[config.mk]
export PLATFORM = asap7
export DESIGN_NAME = cla_adder_pipe_flat
export DESIGN_NICKNAME = d
export VERILOG_FILES = /design/src/rtl/cla_adder_pipe_if.sv /design/src/rtl/cla_adder_pipe.sv /design/src/flat_wrapper.sv
export SDC_FILE = /design/constraint.sdc
export NUM_CORES = 1
export LEC_CHECK = 0
export ABC_AREA = 1
export BUFFER_PORTS_ARGS = -buffer_cell BUFx2_ASAP7_75t_R
export CAP_MARGIN = 0
export CORE_MARGIN = 0.75
export CORE_UTILIZATION = 40
export CORNER = TC
export CTS_BUF_LIST = BUFx4_ASAP7_75t_R BUFx8_ASAP7_75t_R BUFx16f_ASAP7_75t_R
export CTS_CLUSTER_DIAMETER = 25
export DETAILED_ROUTE_END_ITERATION = 8
export PLACE_DENSITY = 0.6
export RECOVER_POWER = 100
export REMOVE_ABC_BUFFERS = 1
export SYNTH_ARGS = -nofsm -noshare
export SYNTH_HDL_FRONTEND = slang
export SYNTH_SLANG_ARGS = --single-unit
[constraint.sdc]
# times in ps, capacitances in fF
create_clock -name clk -period 471 [get_ports clk]
set_input_delay 141.3 -clock clk [delete_from_list [all_inputs] [get_ports clk]]
set_output_delay 141.3 -clock clk [all_outputs]
set_load 2 [all_outputs]
[src/rtl/cla_adder_pipe_if.sv]
// Operand/result handshake bundle for cla_adder_pipe.
interface cla_adder_pipe_if #(
  parameter int WIDTH = 16
) ();
  logic             in_valid;
  logic             in_ready;
  logic [WIDTH-1:0] a;
  logic [WIDTH-1:0] b;
  logic             cin;
  logic             sub;
  logic             out_valid;
  logic             out_ready;
  logic [WIDTH-1:0] sum;
  logic             cout;

  modport master (
    output in_valid, a, b, cin, sub, out_ready,
    input  in_ready, out_valid, sum, cout
  );

  modport slave (
    input  in_valid, a, b, cin, sub, out_ready,
    output in_ready, out_valid, sum, cout
  );
endinterface

[src/rtl/cla_adder_pipe.sv]
// Pipelined adder/subtractor: one 4-bit carry-lookahead group per stage,
// with skew registers carrying unconsumed operand bits and finished sum bits.
module cla_adder_pipe #(
  parameter int WIDTH = 16
) (
  input logic             clk,
  input logic             rst_n,
  cla_adder_pipe_if.slave bus
);
  localparam int G = WIDTH / 4;

  if ((WIDTH % 4) != 0 || WIDTH < 4) begin : g_width_check
    $error("cla_adder_pipe: WIDTH must be a multiple of 4 and at least 4");
  end

  logic             en;
  logic [WIDTH-1:0] b_eff;

  // Whole pipeline stalls together, so bubbles keep their slots.
  assign en           = !bus.out_valid || bus.out_ready;
  assign bus.in_ready = en;
  assign b_eff        = bus.sub ? ~bus.b : bus.b;

  function automatic logic [4:0] cla4(input logic [3:0] x, input logic [3:0] y,
                                      input logic c0);
    logic [3:0] g;
    logic [3:0] p;
    logic [3:0] c;
    logic       c4;
    g    = x & y;
    p    = x ^ y;
    c[0] = c0;
    c[1] = g[0] | (p[0] & c0);
    c[2] = g[1] | (p[1] & g[0]) | (p[1] & p[0] & c0);
    c[3] = g[2] | (p[2] & g[1]) | (p[2] & p[1] & g[0]) | (p[2] & p[1] & p[0] & c0);
    c4   = g[3] | (p[3] & g[2]) | (p[3] & p[2] & g[1]) | (p[3] & p[2] & p[1] & g[0])
         | (p[3] & p[2] & p[1] & p[0] & c0);
    return {c4, p ^ c};
  endfunction

  for (genvar k = 0; k < G; k++) begin : stg
    localparam int RW = WIDTH - 4 * (k + 1);

    logic           v_in;
    logic           c_in;
    logic [3:0]     ga;
    logic [3:0]     gb;
    logic [4:0]     grp;
    logic [4*k+3:0] s_d;
    logic           v_q;
    logic           c_q;
    logic [4*k+3:0] s_q;

    if (k == 0) begin : src
      assign v_in = bus.in_valid;
      assign c_in = bus.sub ? 1'b1 : bus.cin;
      assign ga   = bus.a[3:0];
      assign gb   = b_eff[3:0];
      assign s_d  = grp[3:0];
    end else begin : src
      assign v_in = stg[k-1].v_q;
      assign c_in = stg[k-1].c_q;
      assign ga   = stg[k-1].sk.a_q[3:0];
      assign gb   = stg[k-1].sk.b_q[3:0];
      assign s_d  = {grp[3:0], stg[k-1].s_q};
    end

    assign grp = cla4(ga, gb, c_in);

    always_ff @(posedge clk or negedge rst_n) begin
      if (!rst_n) begin
        v_q <= 1'b0;
        c_q <= 1'b0;
        s_q <= '0;
      end else if (en) begin
        v_q <= v_in;
        if (v_in) begin
          c_q <= grp[4];
          s_q <= s_d;
        end
      end
    end

    // Operand bits still owed to later stages; absent after the last group.
    if (k < G - 1) begin : sk
      logic [RW-1:0] a_d;
      logic [RW-1:0] b_d;
      logic [RW-1:0] a_q;
      logic [RW-1:0] b_q;

      if (k == 0) begin : up
        assign a_d = bus.a[WIDTH-1:4];
        assign b_d = b_eff[WIDTH-1:4];
      end else begin : up
        assign a_d = stg[k-1].sk.a_q[RW+3:4];
        assign b_d = stg[k-1].sk.b_q[RW+3:4];
      end

      always_ff @(posedge clk or negedge rst_n) begin
        if (!rst_n) begin
          a_q <= '0;
          b_q <= '0;
        end else if (en && v_in) begin
          a_q <= a_d;
          b_q <= b_d;
        end
      end
    end
  end

  assign bus.out_valid = stg[G-1].v_q;
  assign bus.sum       = stg[G-1].s_q;
  assign bus.cout      = stg[G-1].c_q;
endmodule

[src/flat_wrapper.sv]
// flat-port wrapper written by rule: the top's interface ports become plain ports
module cla_adder_pipe_flat 
#(
  parameter int WIDTH = 16
)
  (clk, rst_n, bus_in_valid, bus_a, bus_b, bus_cin, bus_sub, bus_out_ready, bus_in_ready, bus_out_valid, bus_sum, bus_cout);
  cla_adder_pipe_if #(.WIDTH(WIDTH)) bus_i ();
  input logic clk;
  input logic rst_n;
  input wire logic [$bits(bus_i.in_valid)-1:0] bus_in_valid;
  input wire logic [$bits(bus_i.a)-1:0] bus_a;
  input wire logic [$bits(bus_i.b)-1:0] bus_b;
  input wire logic [$bits(bus_i.cin)-1:0] bus_cin;
  input wire logic [$bits(bus_i.sub)-1:0] bus_sub;
  input wire logic [$bits(bus_i.out_ready)-1:0] bus_out_ready;
  output wire logic [$bits(bus_i.in_ready)-1:0] bus_in_ready;
  output wire logic [$bits(bus_i.out_valid)-1:0] bus_out_valid;
  output wire logic [$bits(bus_i.sum)-1:0] bus_sum;
  output wire logic [$bits(bus_i.cout)-1:0] bus_cout;
  assign bus_i.in_valid = bus_in_valid;
  assign bus_i.a = bus_a;
  assign bus_i.b = bus_b;
  assign bus_i.cin = bus_cin;
  assign bus_i.sub = bus_sub;
  assign bus_i.out_ready = bus_out_ready;
  assign bus_in_ready = bus_i.in_ready;
  assign bus_out_valid = bus_i.out_valid;
  assign bus_sum = bus_i.sum;
  assign bus_cout = bus_i.cout;
  cla_adder_pipe #(.WIDTH(WIDTH)) u_core (.clk(clk), .rst_n(rst_n), .bus(bus_i));
endmodule
* After elaboration in Yosys (flattened, before gate mapping)
Index checks and enable logic that the tools add are counted.
Storage, ports and cells: logic and storage cells 146, flip-flop bits (word level) 96, input bits 38, output and inout bits 19
Cells by class: muxes and demuxes 2, bitwise gates (word level) 117, reduce and logical (&&, ||, !) cells 9
Operators by type and width (number):
- $and A1 B1 Y1 | 64
- $or A1 B1 Y1 | 40
- $xor A4 B4 Y4 | 8
- $and A4 B4 Y4 | 4
- $mux W16 | 1
- $not A16 Y16 | 1
- $reduce_and A2 Y1 | 4
- $logic_and A1 B1 Y1 | 3
- $logic_not A1 Y1 | 1
- $logic_or A1 B1 Y1 | 1
- $mux W1 | 1

* Longest topological paths before layout
Gate-level depths: netlist of run 1.
depth after elaboration 8, depth in mapped cells 8, mapped depth without buffers 7

* Worst setup path before layout of run 1
OpenSTA, ideal clock, no wires.
path type input-to-reg, start input bus_sub, end register u_core.stg[0].s_q[1], cell stages on the path 7, data arrival time 317.8 ps, setup slack 133.8 ps, path buffers 1, library setup time 19.4 ps, data required time 451.6 ps, path through BUFx12f XOR2x2 FAx1 INVx1 FAx1 NOR2x1 AO21x1
On the way: longest elaborated chain between the ends 5, elaborated cells on any way between the ends 7, classes of those cells 2 x mux; 5 x bitwise
Ends and longest elaborated chain:
- from (decl) | line flat_wrapper.sv:14 | input wire logic [$bits(bus_i.sub)-1:0] bus_sub;
- $mux W16 | line cla_adder_pipe.sv:22 | assign b_eff = bus.sub ? ~bus.b : bus.b;
- $xor A4 B4 Y4 | line cla_adder_pipe.sv:31 | p = x ^ y;
- $and A1 B1 Y1 | line cla_adder_pipe.sv:33 | c[1] = g[0] | (p[0] & c0);
- $or A1 B1 Y1 | line cla_adder_pipe.sv:33
- $xor A4 B4 Y4 (*) | line cla_adder_pipe.sv:38 | return {c4, p ^ c};
- to (signal assigned) | line cla_adder_pipe.sv:74 | s_q <= '0;
- to (signal assigned) | line cla_adder_pipe.sv:79 | s_q <= s_d;
- to (decl) | line cla_adder_pipe.sv:52 | logic [4*k+3:0] s_q;
Mark *: on every way between the ends. The rest lies on a longest branch, timed or not. A chain may end at the register's enable or synchronous reset.

* Worst setup path in the final report of run 1
start input bus_out_ready, end register u_core.stg[0].sk.a_q[10]
On the way: longest elaborated chain between the ends 2
Ends and longest elaborated chain:
- from (decl) | line flat_wrapper.sv:15 | input wire logic [$bits(bus_i.out_ready)-1:0] bus_out_ready;
- $logic_or A1 B1 Y1 | line cla_adder_pipe.sv:20 | assign en = !bus.out_valid || bus.out_ready;
- $logic_and A1 B1 Y1 | line cla_adder_pipe.sv:103 | end else if (en && v_in) begin
- to (signal assigned) | line cla_adder_pipe.sv:101 | a_q <= '0;
- to (signal assigned) | line cla_adder_pipe.sv:104 | a_q <= a_d;
- to (decl) | line cla_adder_pipe.sv:88 | logic [RW-1:0] a_q;
Every way passes these cells.

==> impl_results.md, run 1 <==
* Status: completed
* Max Cap Viol at 0
* First-pass GRT wire length at 1750 µm
* Seq/Total Area, Yosys at 0.527
* Final WL at ~1000 µm
* Most frequent cells in the layout: DFFASRHQNx1 (96), TIEHIx1 (96), AO21x1 (76)
* Worst-path cell chain: BUFx2 -> NOR2x2 -> BUFx2 -> NOR2x1 -> BUFx2 -> NOR2x1 -> AO21x1
* Die X-Extent at roughly 15 µm
* Final Max Tran Viols at 0
* Slowest cell on crit path: BUFx2
* CTS Hold Bufs at 0
* Drt wl/cell at 1.44 µm
* Via density per instance at 5.60
* Yosys Warn Count at 1
* Delay-heaviest family, CP: buffers and inverters
* Critical Path Most Common Cell: BUFx2
* Core area at 170 µm²
* Post-synthesis cell count at 451
* CTS Buf Count at 9
* Sequential Power Share at 0.432
* CTS tree: done
* Clock power frac at 0.132
* DRC Markers at 0
* Post-CTS Setup Bufs at 0
* Number of routed nets with antenna violations at 0
* Maximum vdd drop at 2.78 mV
* Hold path start: u_core.stg[1].s_q[7]
* Static leakage at 44.8 nW
* Post-CTS Resized at 0
* Hold path cells at 1
* R2R setup slack at 98 ps
* Ant diodes at 0
* WL M4 at 68 µm
* Starting density of the core at 0.406
* Fmax at 2560 MHz
* RD Place Congestion at between 0.5 and 0.6
* Reg-to-Reg End: u_core.stg[0].sk.a_q[10]
* M3 wire len at 474 µm
* Clock Path Buffers at 2
* Critical Path Sink Type: flop
* Setup violators final at 0
* Total Routing Usage GR at 0.0635
* Grt ovf at 0
* Path type of the worst min-delay path: flop to flop
* Clock Pin Slew Worst Setup and Hold Paths at 27 ps
* Critical path depth at 7
* Die area at 214 µm²
* Crit path kind: input port to flop
* Synth top area cells: DFFASRHQNx1 (53%), AO21x1 (9.6%), NOR2x1 (9.5%), XOR2x2 (4.9%), INVx1 (4.1%)
* Crit Reg-Reg Startpoint: u_core.bus.out_valid
* Largest net degree at the start of global routing at 52
* Yosys top cell area share at 0.527
* Sw Ratio at 0.375
* Die Span Y at 14.6 µm
* Slew @ Worst Pin at 222 ps
* Htree depth at 3
* Vias in the first global route at a little under 4k
* Pre-Repair DR Iteration Count at 4
* Comb pwr share at 0.435
* Net Sw Power at 386 µW
* Clock period minus worst slack at 391 ps
* Yosys top cell by area: DFFASRHQNx1
* Detailed Route Iter0 Violations at 98
* Final Core Density at 0.473
* Fin. Hold Viols at 0
* Worst endpoint required time at 529 ps
* Yosys reg bits at 96
* Cell area power density at 12800 mW/mm²
* Nets at 648
* Crit Path Max Fanout at 47
* Layout Skew at 4.96 ps
* Int Power at 642 µW
* Clk root buf: BUFx4
* Worst r2r path cells at 6
* Relative slew margins at 0.305
* CP max stage delay at between 100 and 150 ps
* Clock sinks at 96
* CP bufs+invs at 3
* Period utilisation layout at 0.831
* Syn Area/Cell at 0.153 µm²
* Worst Setup Start Kind: input port
* Post-synthesis cell area at 69.1 µm²
* Data arrival, critical path at 449 ps
* Port bufs at 56
* DP HPWL at 751 µm
* Power Total at approximately 1.0 mW
* I/O pin count at 57
* Share of layout cells above drive strength 1 at 0.199
* Routed vias at 3918
* Clock latency on the worst-skew pair at approximately 66 ps
* Hold Crit Endpoint: u_core.stg[1].s_q[7]
* Core Rows at 48
* M2 wire length at 425 µm
* RSZ-0062 raised after global routing: no
* Netlist cell types at 28
* Area Overhead vs Synth at 16.5%
-- metrics by stage --
| stage | cells | hold slack, ps | cell area, µm² | setup TNS (ps) | setup slack, ps |
|---|---|---|---|---|---|
| 2_1_floorplan | 525 | 54.5 | 71.4 | -13.0 | -10.4 |
| 3_3_place_gp | 684 | 56.6 | 79.1 | 0 | 96.9 |
| 3_5_place_dp | 684 | 57.8 | 79.1 | 0 | 90.9 |
| 4_1_cts | 700 | 56.5 | 80.8 | 0 | 106 |
| 5_1_grt | 700 | 57.6 | 80.5 | 0 | 69.3 |
| 6_report | 700 | 56.1 | 80.5 | 0 | 79.8 |
-- routing by layer --
metal,up-vias,global-route usage,part of all wire
M1,1584,-,-
M2,2156,0.148,0.42
M3,140,0.121,0.47
M4,38,0.0183,0.068
M5,0,0.0271,0.037
M6,0,0,0
M7,-,0,0
-- cells in the mapped netlist, drive strengths merged --
cell type	instances
DFFASRHQN	96
AO21	76
AOI21	4
AO22	2
XNOR2	3
AND3	1
NAND2	19
OA211	1
XOR2	23
FA	11
NOR2	76
NAND3	1
OR3	13
INV	66
OR2	2
BUF	21
OAI22	2
AO221	1
OA21	14
TIEHI	1
AOI22	1
OAI21	17
-- sequential cells by signal, summed over array words and instances (netlist names) --
register	count
u_core.stg.s_q	24
u_core.stg.sk.a_q	24
u_core.stg.sk.b_q	24
u_core.bus.sum	16
u_core.stg.c_q	3
u_core.stg.v_q	3
u_core.bus.cout	1
u_core.bus.out_valid	1
-- final cells by class --
cell class | count | area, µm²
fill | 927 | 89.6
multi-input combinational | 267 | 27.9
tap | 96 | 2.80
timing repair buffer | 63 | 4.61
tie | 96 | 4.20
clock inverter | 4 | 0.335
sequential | 96 | 36.4
inverter | 66 | 2.89
clock buffer | 12 | 1.37
-- worst max path at each step --
stage | from | to | slack, ps
2_1_floorplan | bus_out_ready | u_core.stg[0].c_q | -10
3_3_place_gp | bus_sub | u_core.stg[0].s_q[1] | 97
3_5_place_dp | bus_sub | u_core.stg[0].s_q[1] | 91
4_1_cts | bus_out_ready | bus_in_ready | 106
5_1_grt | bus_out_ready | u_core.stg[0].sk.a_q[9] | 69
6_report | bus_out_ready | u_core.stg[0].sk.a_q[10] | 80
-- power by group through the flow --
stage / logic [mW] / clock network, mW / registers, mW
2_1_floorplan: 0.384 / 0 / 0.443
3_3_place_gp: 0.448 / 0 / 0.452
3_5_place_dp: 0.454 / 0 / 0.453
4_1_cts: 0.455 / 0.139 / 0.445
5_1_grt: 0.478 / 0.147 / 0.452
6_report: 0.448 / 0.136 / 0.444
-- cells by family (layout without fill, tap and decap cells) --
logic type / after synthesis / after routing / share of synthesized area
compound gates: 118 / 118 / 0.166
xor+xnor: 26 / 26 / 0.0610
fa+ha+maj: 11 / 11 / 0.0325
buf+inv: 87 / 145 / 0.0686
flops: 96 / 96 / 0.527
other cells: 1 / 96 / 0.000633
simple gates: 112 / 112 / 0.144
Note: power is estimated with default switching activity, not from simulation.
==> run 2, diff against run 1 <==
Clock period 471 ps to 370 ps, I/O delays scaled along.
==> run 2 against run 1 <==
Compared with the run above:
- sequential share of layout area down 0.15 points
- die area unchanged
- critical path type is now flop to output pin
- clock power up 22%
- utilization up 0.15 points
- combinational power up 28%
- setup slack worse by 48 ps
- flip-flop and latch count unchanged
- non-clock buffer count up 3
- first-iteration DRC count down 10%
- hold slack worse by 0.46 ps
==> impl_results.md, run 2 (same netlist as run 1, synthesis figures left out) <==
* Cell area power density at 16200 mW/mm²
* Fin. Hold Viols at 0
* Data arrival, critical path at 227 ps
* Clk root buf: BUFx4
* Hold path cells at 1
* Fill cells at between 900 and 1k
* Reg area at 36.4 µm²
* Setup TNS at 0 ps
* DRC Markers at 0
* CTS Buf Count at 9
* Nets at approximately 650
* DP HPWL at about 760 µm
* Max Cap Viol at 0
* Vias in the first global route at 3814
* Status: completed
* Grt M2 use at 0.147
* Crit Reg-Reg Startpoint: u_core.bus.out_valid
* Hold path start: u_core.stg[1].s_q[2]
* Clock Path Buffers at 2
* Period utilisation layout at 0.913
* Fmax at 2960 MHz
* Grt ovf at 0
* Most frequent cells in the layout: DFFASRHQNx1 (96), TIEHIx1 (96), NOR2x1 (76), AO21x1 (76), INVx1 (66)
* Global routing usage on M3 at 0.118
* Clock period minus worst slack at 338 ps
* RD Place Congestion at 0.524
* Critical Path Sink Type: output pin
* Post-CTS Resized at 0
* Clock latency on the worst-skew pair at 66 ps
* Cell Area, Placed at between 70 and 80 µm²
* Die area at 214 µm²
* Share of layout cells above drive strength 1 at 0.201
* Hold Crit Endpoint: u_core.stg[1].s_q[2]
* Maximum vdd drop at 3.17 mV
* Detailed Route Iter0 Violations at 88
* Area Overhead vs Synth at 16.9%
* Drt wl/cell at approximately 1.4 µm
* I/O pin count at 57
* Worst-path cell chain: NOR2x1 -> INVx1 -> BUFx2
* Area of the multi-input gates at 27.8 µm²
* Static leakage at 45.2 nW
* R2R setup slack at slightly below 80 ps
* Crit Path Max Fanout at 6
* Core Rows at 48
* Critical Path Start: u_core.bus.out_valid
* Final WL at 1010 µm
* Relative slew margins at 0.314
* Slew @ Worst Pin at 220 ps
* Number of routed nets with antenna violations at 0
* Total Routing Usage GR at 0.0624
* Crit path kind: flop to output pin
* Layout Skew at approximately 4.5 ps
* Worst Setup Start Kind: flop
* Slowest cell on crit path: DFFASRHQNx1
* Busiest grt layer: M2
* Htree depth at 3
* Die Span Y at 14.6 µm
* Hold_ws at 55.7 ps
* Design area at 80.7 µm²
* Top Registers: u_core.stg.s_q (24), u_core.stg.sk.a_q (24), u_core.stg.sk.b_q (24)
* Worst r2r path cells at 6
* Clock sinks at 96
* RSZ-0062 raised after global routing: no
* Die X-Extent at roughly 15 µm
* Final Max Tran Viols at 0
* Ant diodes at 0
* Port bufs at between 50 and 60
* Placed insts at between 600 and 700
* Routed vias at a little under 4k
* Reg-to-Reg End: u_core.stg[2].sk.b_q[3]
* Starting density of the core at 0.406
* CTS Hold Bufs at 0
* Setup violators final at 0
* Via density per instance at 5.66
* Non-Filler Instances at roughly 700
* Path type of the worst min-delay path: flop to flop
* M4 GRT Util at 0.0211
* Worst endpoint required time at roughly 260 ps
* Largest net degree at the start of global routing at 50
* Pre-Repair DR Iteration Count at 3
* Clock Pin Slew Worst Setup and Hold Paths at 26 ps
* CP max stage delay at 67 ps
* Core area at ~170 µm²
* Post-CTS Setup Bufs at 0
* CTS tree: done
* First-pass GRT wire length at 1720 µm
## run 2: cell types whose count changed in the layout (fill, tap and decap cells not counted)
cell	delta
INVx3	-1
INVx6	-1
BUFx2	+1
NOR2x2	-1
BUFx10	+1
INVx2	+1
BUFx4	+2
NOR2x1	+1
BUFx6f	+1
BUFx8	-1
## run 2: final cells by class
type	instances	area share
repair buffers	66	0.0623
well taps	96	0.0347
inverters	66	0.0358
clock inverters	3	0.00253
flip-flops and latches	96	0.451
clock buffers	13	0.0173
tie cells	96	0.0520
multi-input cells	267	0.345
## run 2: routing by layer
layer,routed length (µm),share of wire
M2,439,0.43
M3,473,0.47
M4,58,0.057
M5,38,0.038
M6,0,0
M7,0,0
## run 2: worst max path at each step
stage | endpoint | slack, ps | cells past startpoint
finish | bus_in_ready | 32 | 3
global route | bus_in_ready | 18 | 3
CTS | bus_in_ready | 40 | 3
detailed placement | u_core.stg[0].s_q[1] | 32 | 7
global placement | u_core.stg[0].s_q[1] | 33 | 7
floorplan | u_core.stg[0].c_q | -81 | 4
## run 2: critical path, delay by kind of cell, from the launching register on
kind	cells	cell delay, ps
flip-flops	1	67
AND/OR/NAND/NOR	1	35
buffers and inverters	2	59
## run 2: power by group
part | internal, mW | total (mW) | switching (mW) | leakage, nW
registers | 0.472 | 0.566 | 0.0938 | 16.3
logic | 0.276 | 0.572 | 0.297 | 27.0
clock network | 0.0698 | 0.166 | 0.0962 | 1.88
## run 2: metrics by stage
step / power [mW] / setup slack, ps / util
2_1_floorplan: 1.05 / -81.1 / -
3_3_place_gp: 1.15 / 33.3 / 0.467
3_5_place_dp: 1.16 / 32.0 / 0.467
4_1_cts: 1.32 / 39.9 / 0.477
5_1_grt: 1.36 / 18.5 / 0.475
6_report: 1.30 / 32.2 / 0.475
==> run 3, diff against run 2 <==
Settings changed: ABC_AREA 1 to unset, CORE_MARGIN 0.75 to 1.
==> run 3 against run 2 <==
Compared with the run above:
- fmax grew 2.6%
- die area grew 7.7%
- clock skew shrank 0.43 ps
- combinational power shrank 2%
- design area is essentially flat
- sequential share of layout area is essentially flat
- hold slack gained 0.28 ps
- setup slack gained 8.5 ps
- critical path depth is the same
- highest routed layer unchanged
==> impl_results.md, run 3 <==
* Crit Path Max Fanout at 11
* Fill cells at 924
* Synth top area cells: DFFASRHQNx1 (52%), AOI21x1 (5.9%), OA21x2 (5.6%), NAND2x1 (4.9%), AND2x2 (4.4%)
* Routed vias at 3901
* Path type of the worst min-delay path: flop to flop
* Via density per instance at 5.77
* Int Power at 856 µW
* M3 wire len at 468 µm
* First-pass GRT wire length at about 1800 µm
* Share of layout cells above drive strength 1 at 0.348
* Ant diodes at 0
* Status: completed
* Htree depth at 3
* Cell area power density at 16400 mW/mm²
* Clock latency on the worst-skew pair at around 64 ps
* Static leakage at 49.5 nW
* Die area at 231 µm²
* Yosys reg bits at 96
* Top-count cell post-synth: DFFASRHQNx1
* Clock sinks at 96
* Total Routing Usage GR at 0.0590
* Final Core Density at 0.475
* DP HPWL at 774 µm
* Clk root buf: BUFx4
* DRC Markers at 0
* Comb pwr share at 0.425
* Core area at 170 µm²
* CTS Buf Count at 9
* Sequential Power Share at 0.447
* RSZ-0062 raised after global routing: no
* Yosys Warn Count at 1
* WL M4 at 72 µm
* RD Place Congestion at between 0.5 and 0.6
* Worst-path cell chain: NOR2x2 -> INVx4 -> BUFx2
* Vias in the first global route at 3721
* CP bufs+invs at 2
* Final Max Tran Viols at 0
* Dominant synthesized flop cell: DFFASRHQNx1
* Data arrival, critical path at 218 ps
* I/O pin count at 57
* Cell Area, Placed at 79.5 µm²
* CTS tree: done
* Worst endpoint required time at 259 ps
* Max Cap Viol at 0
* Area Overhead vs Synth at 16.0%
* Detailed Route Iter0 Violations at 55
* Post-synthesis cell count at 424
* Most frequent cells after synthesis: DFFASRHQNx1 (96), INVx1 (43), NAND2x1 (39)
* Post-CTS Setup Bufs at 0
* Design area at 80.8 µm²
* Sw Ratio at 0.353
* Slowest cell on crit path: DFFASRHQNx1
* Die X-Extent at roughly 15 µm
* Worst Setup Start Kind: flop
* Grt ovf at 0
* Async S/R FF share, synth at 1.00
* Starting density of the core at 0.409
* Relative slew margins at 0.233
* Yosys top cell area share at 0.523
* Setup TNS at 0 ps
* Net Sw Power at 466 µW
* Pre-Repair DR Iteration Count at 2
* Seq/Total Area, Yosys at 0.523
* Most frequent cells in the layout: DFFASRHQNx1 (96), TIEHIx1 (96), BUFx2 (65)
* Clock Pin Slew Worst Setup and Hold Paths at ~27 ps
* M2 wire length at 430 µm
* CTS Hold Bufs at 0
* Crit path kind: flop to output pin
* Period utilisation layout at 0.890
* Placed insts at 660
* Core Rows at 48
* Maximum vdd drop at 3.22 mV
* Non-Filler Instances at 676
* Final WL at 1020 µm
* Critical Path Sink Type: output pin
* Clock Path Buffers at 2
* Largest net degree at the start of global routing at between 40 and 50
* Port bufs at 56
* Number of routed nets with antenna violations at 0
* Die Span Y at 15.2 µm
* Top Registers: u_core.stg.s_q (24), u_core.stg.sk.a_q (24), u_core.stg.sk.b_q (24)
* Slew @ Worst Pin at between 200 and 250 ps
* Top sig layer: M5
* Fmax at approximately 3000 MHz
* Layout Skew at 4.07 ps
* Fin. Hold Viols at 0
* Clock power frac at 0.128
* Delay-heaviest family, CP: flip-flops
* CP max stage delay at 73 ps
* Hold_ws at approximately 56 ps
* Netlist cell types at 32
* Drt wl/cell at 1.50 µm
* Nets at approximately 620
* Setup violators final at 0
* Post-CTS Resized at 0
* Syn Area/Cell at 0.164 µm²
* Clock period minus worst slack at 329 ps
* Yosys top cell by area: DFFASRHQNx1
* Post-synthesis cell area at 69.6 µm²
==> run 3: area by class of cell <==
type,instances,area [µm²],area share
multi-input combinational,262,28.9,0.358
timing repair buffer,66,4.83,0.0597
clock inverter,3,0.190,0.00235
sequential,96,36.4,0.450
tie,96,4.20,0.0520
clock buffer,13,1.47,0.0182
tap,96,2.80,0.0347
inverter,44,1.97,0.0244
==> run 3: path summary, 6_finish.rpt <==
kind	start	endpoint	slack [ps]	cells after the start
hold reg to reg	u_core.stg[1].sk.a_q[5]	u_core.stg[1].sk.a_q[5]	56	1
setup / recovery	u_core.bus.out_valid	bus_in_ready	41	3
hold / removal	u_core.stg[1].sk.a_q[5]	u_core.stg[1].sk.a_q[5]	56	1
min in group asynchronous	rst_n	u_core.stg[0].sk.b_q[5]	70	1
setup reg to reg	u_core.bus.out_valid	u_core.stg[0].s_q[3]	47	5
max in group asynchronous	rst_n	u_core.stg[0].v_q	139	2
==> run 3: per-stage QoR <==
stage	setup slack (ps)	power, mW
after floorplan	37.4	1.07
after global placement	28.5	1.17
after detailed placement	24.9	1.18
after CTS	34.8	1.34
after global routing	22.2	1.38
final	40.8	1.32
==> run 3: layer usage <==
layer | global-route usage | up-vias
M2 | 0.137 | 2199
M5 | 0.0279 | 0
M4 | 0.0179 | 31
M1 | - | 1531
M3 | 0.109 | 140
M7 | 0 | -
M6 | 0 | 0
==> run 3: power groups by stage <==
stage | combinational [mW] | clock, mW | sequential [mW]
2_1_floorplan | 0.480 | 0 | 0.591
3_3_place_gp | 0.567 | 0 | 0.602
3_5_place_dp | 0.573 | 0 | 0.603
4_1_cts | 0.574 | 0.174 | 0.593
5_1_grt | 0.598 | 0.183 | 0.601
6_report | 0.562 | 0.169 | 0.591
==> run 3: logic make-up (layout without fill, tap and decap cells) <==
group,Yosys count,after routing,share of synthesized area
compound gates,112,112,0.174
xor+xnor,26,26,0.0601
fa+ha+maj,21,21,0.0511
buf+inv,65,126,0.0593
flops,96,96,0.523
other cells,1,96,0.000628
simple gates,103,103,0.133
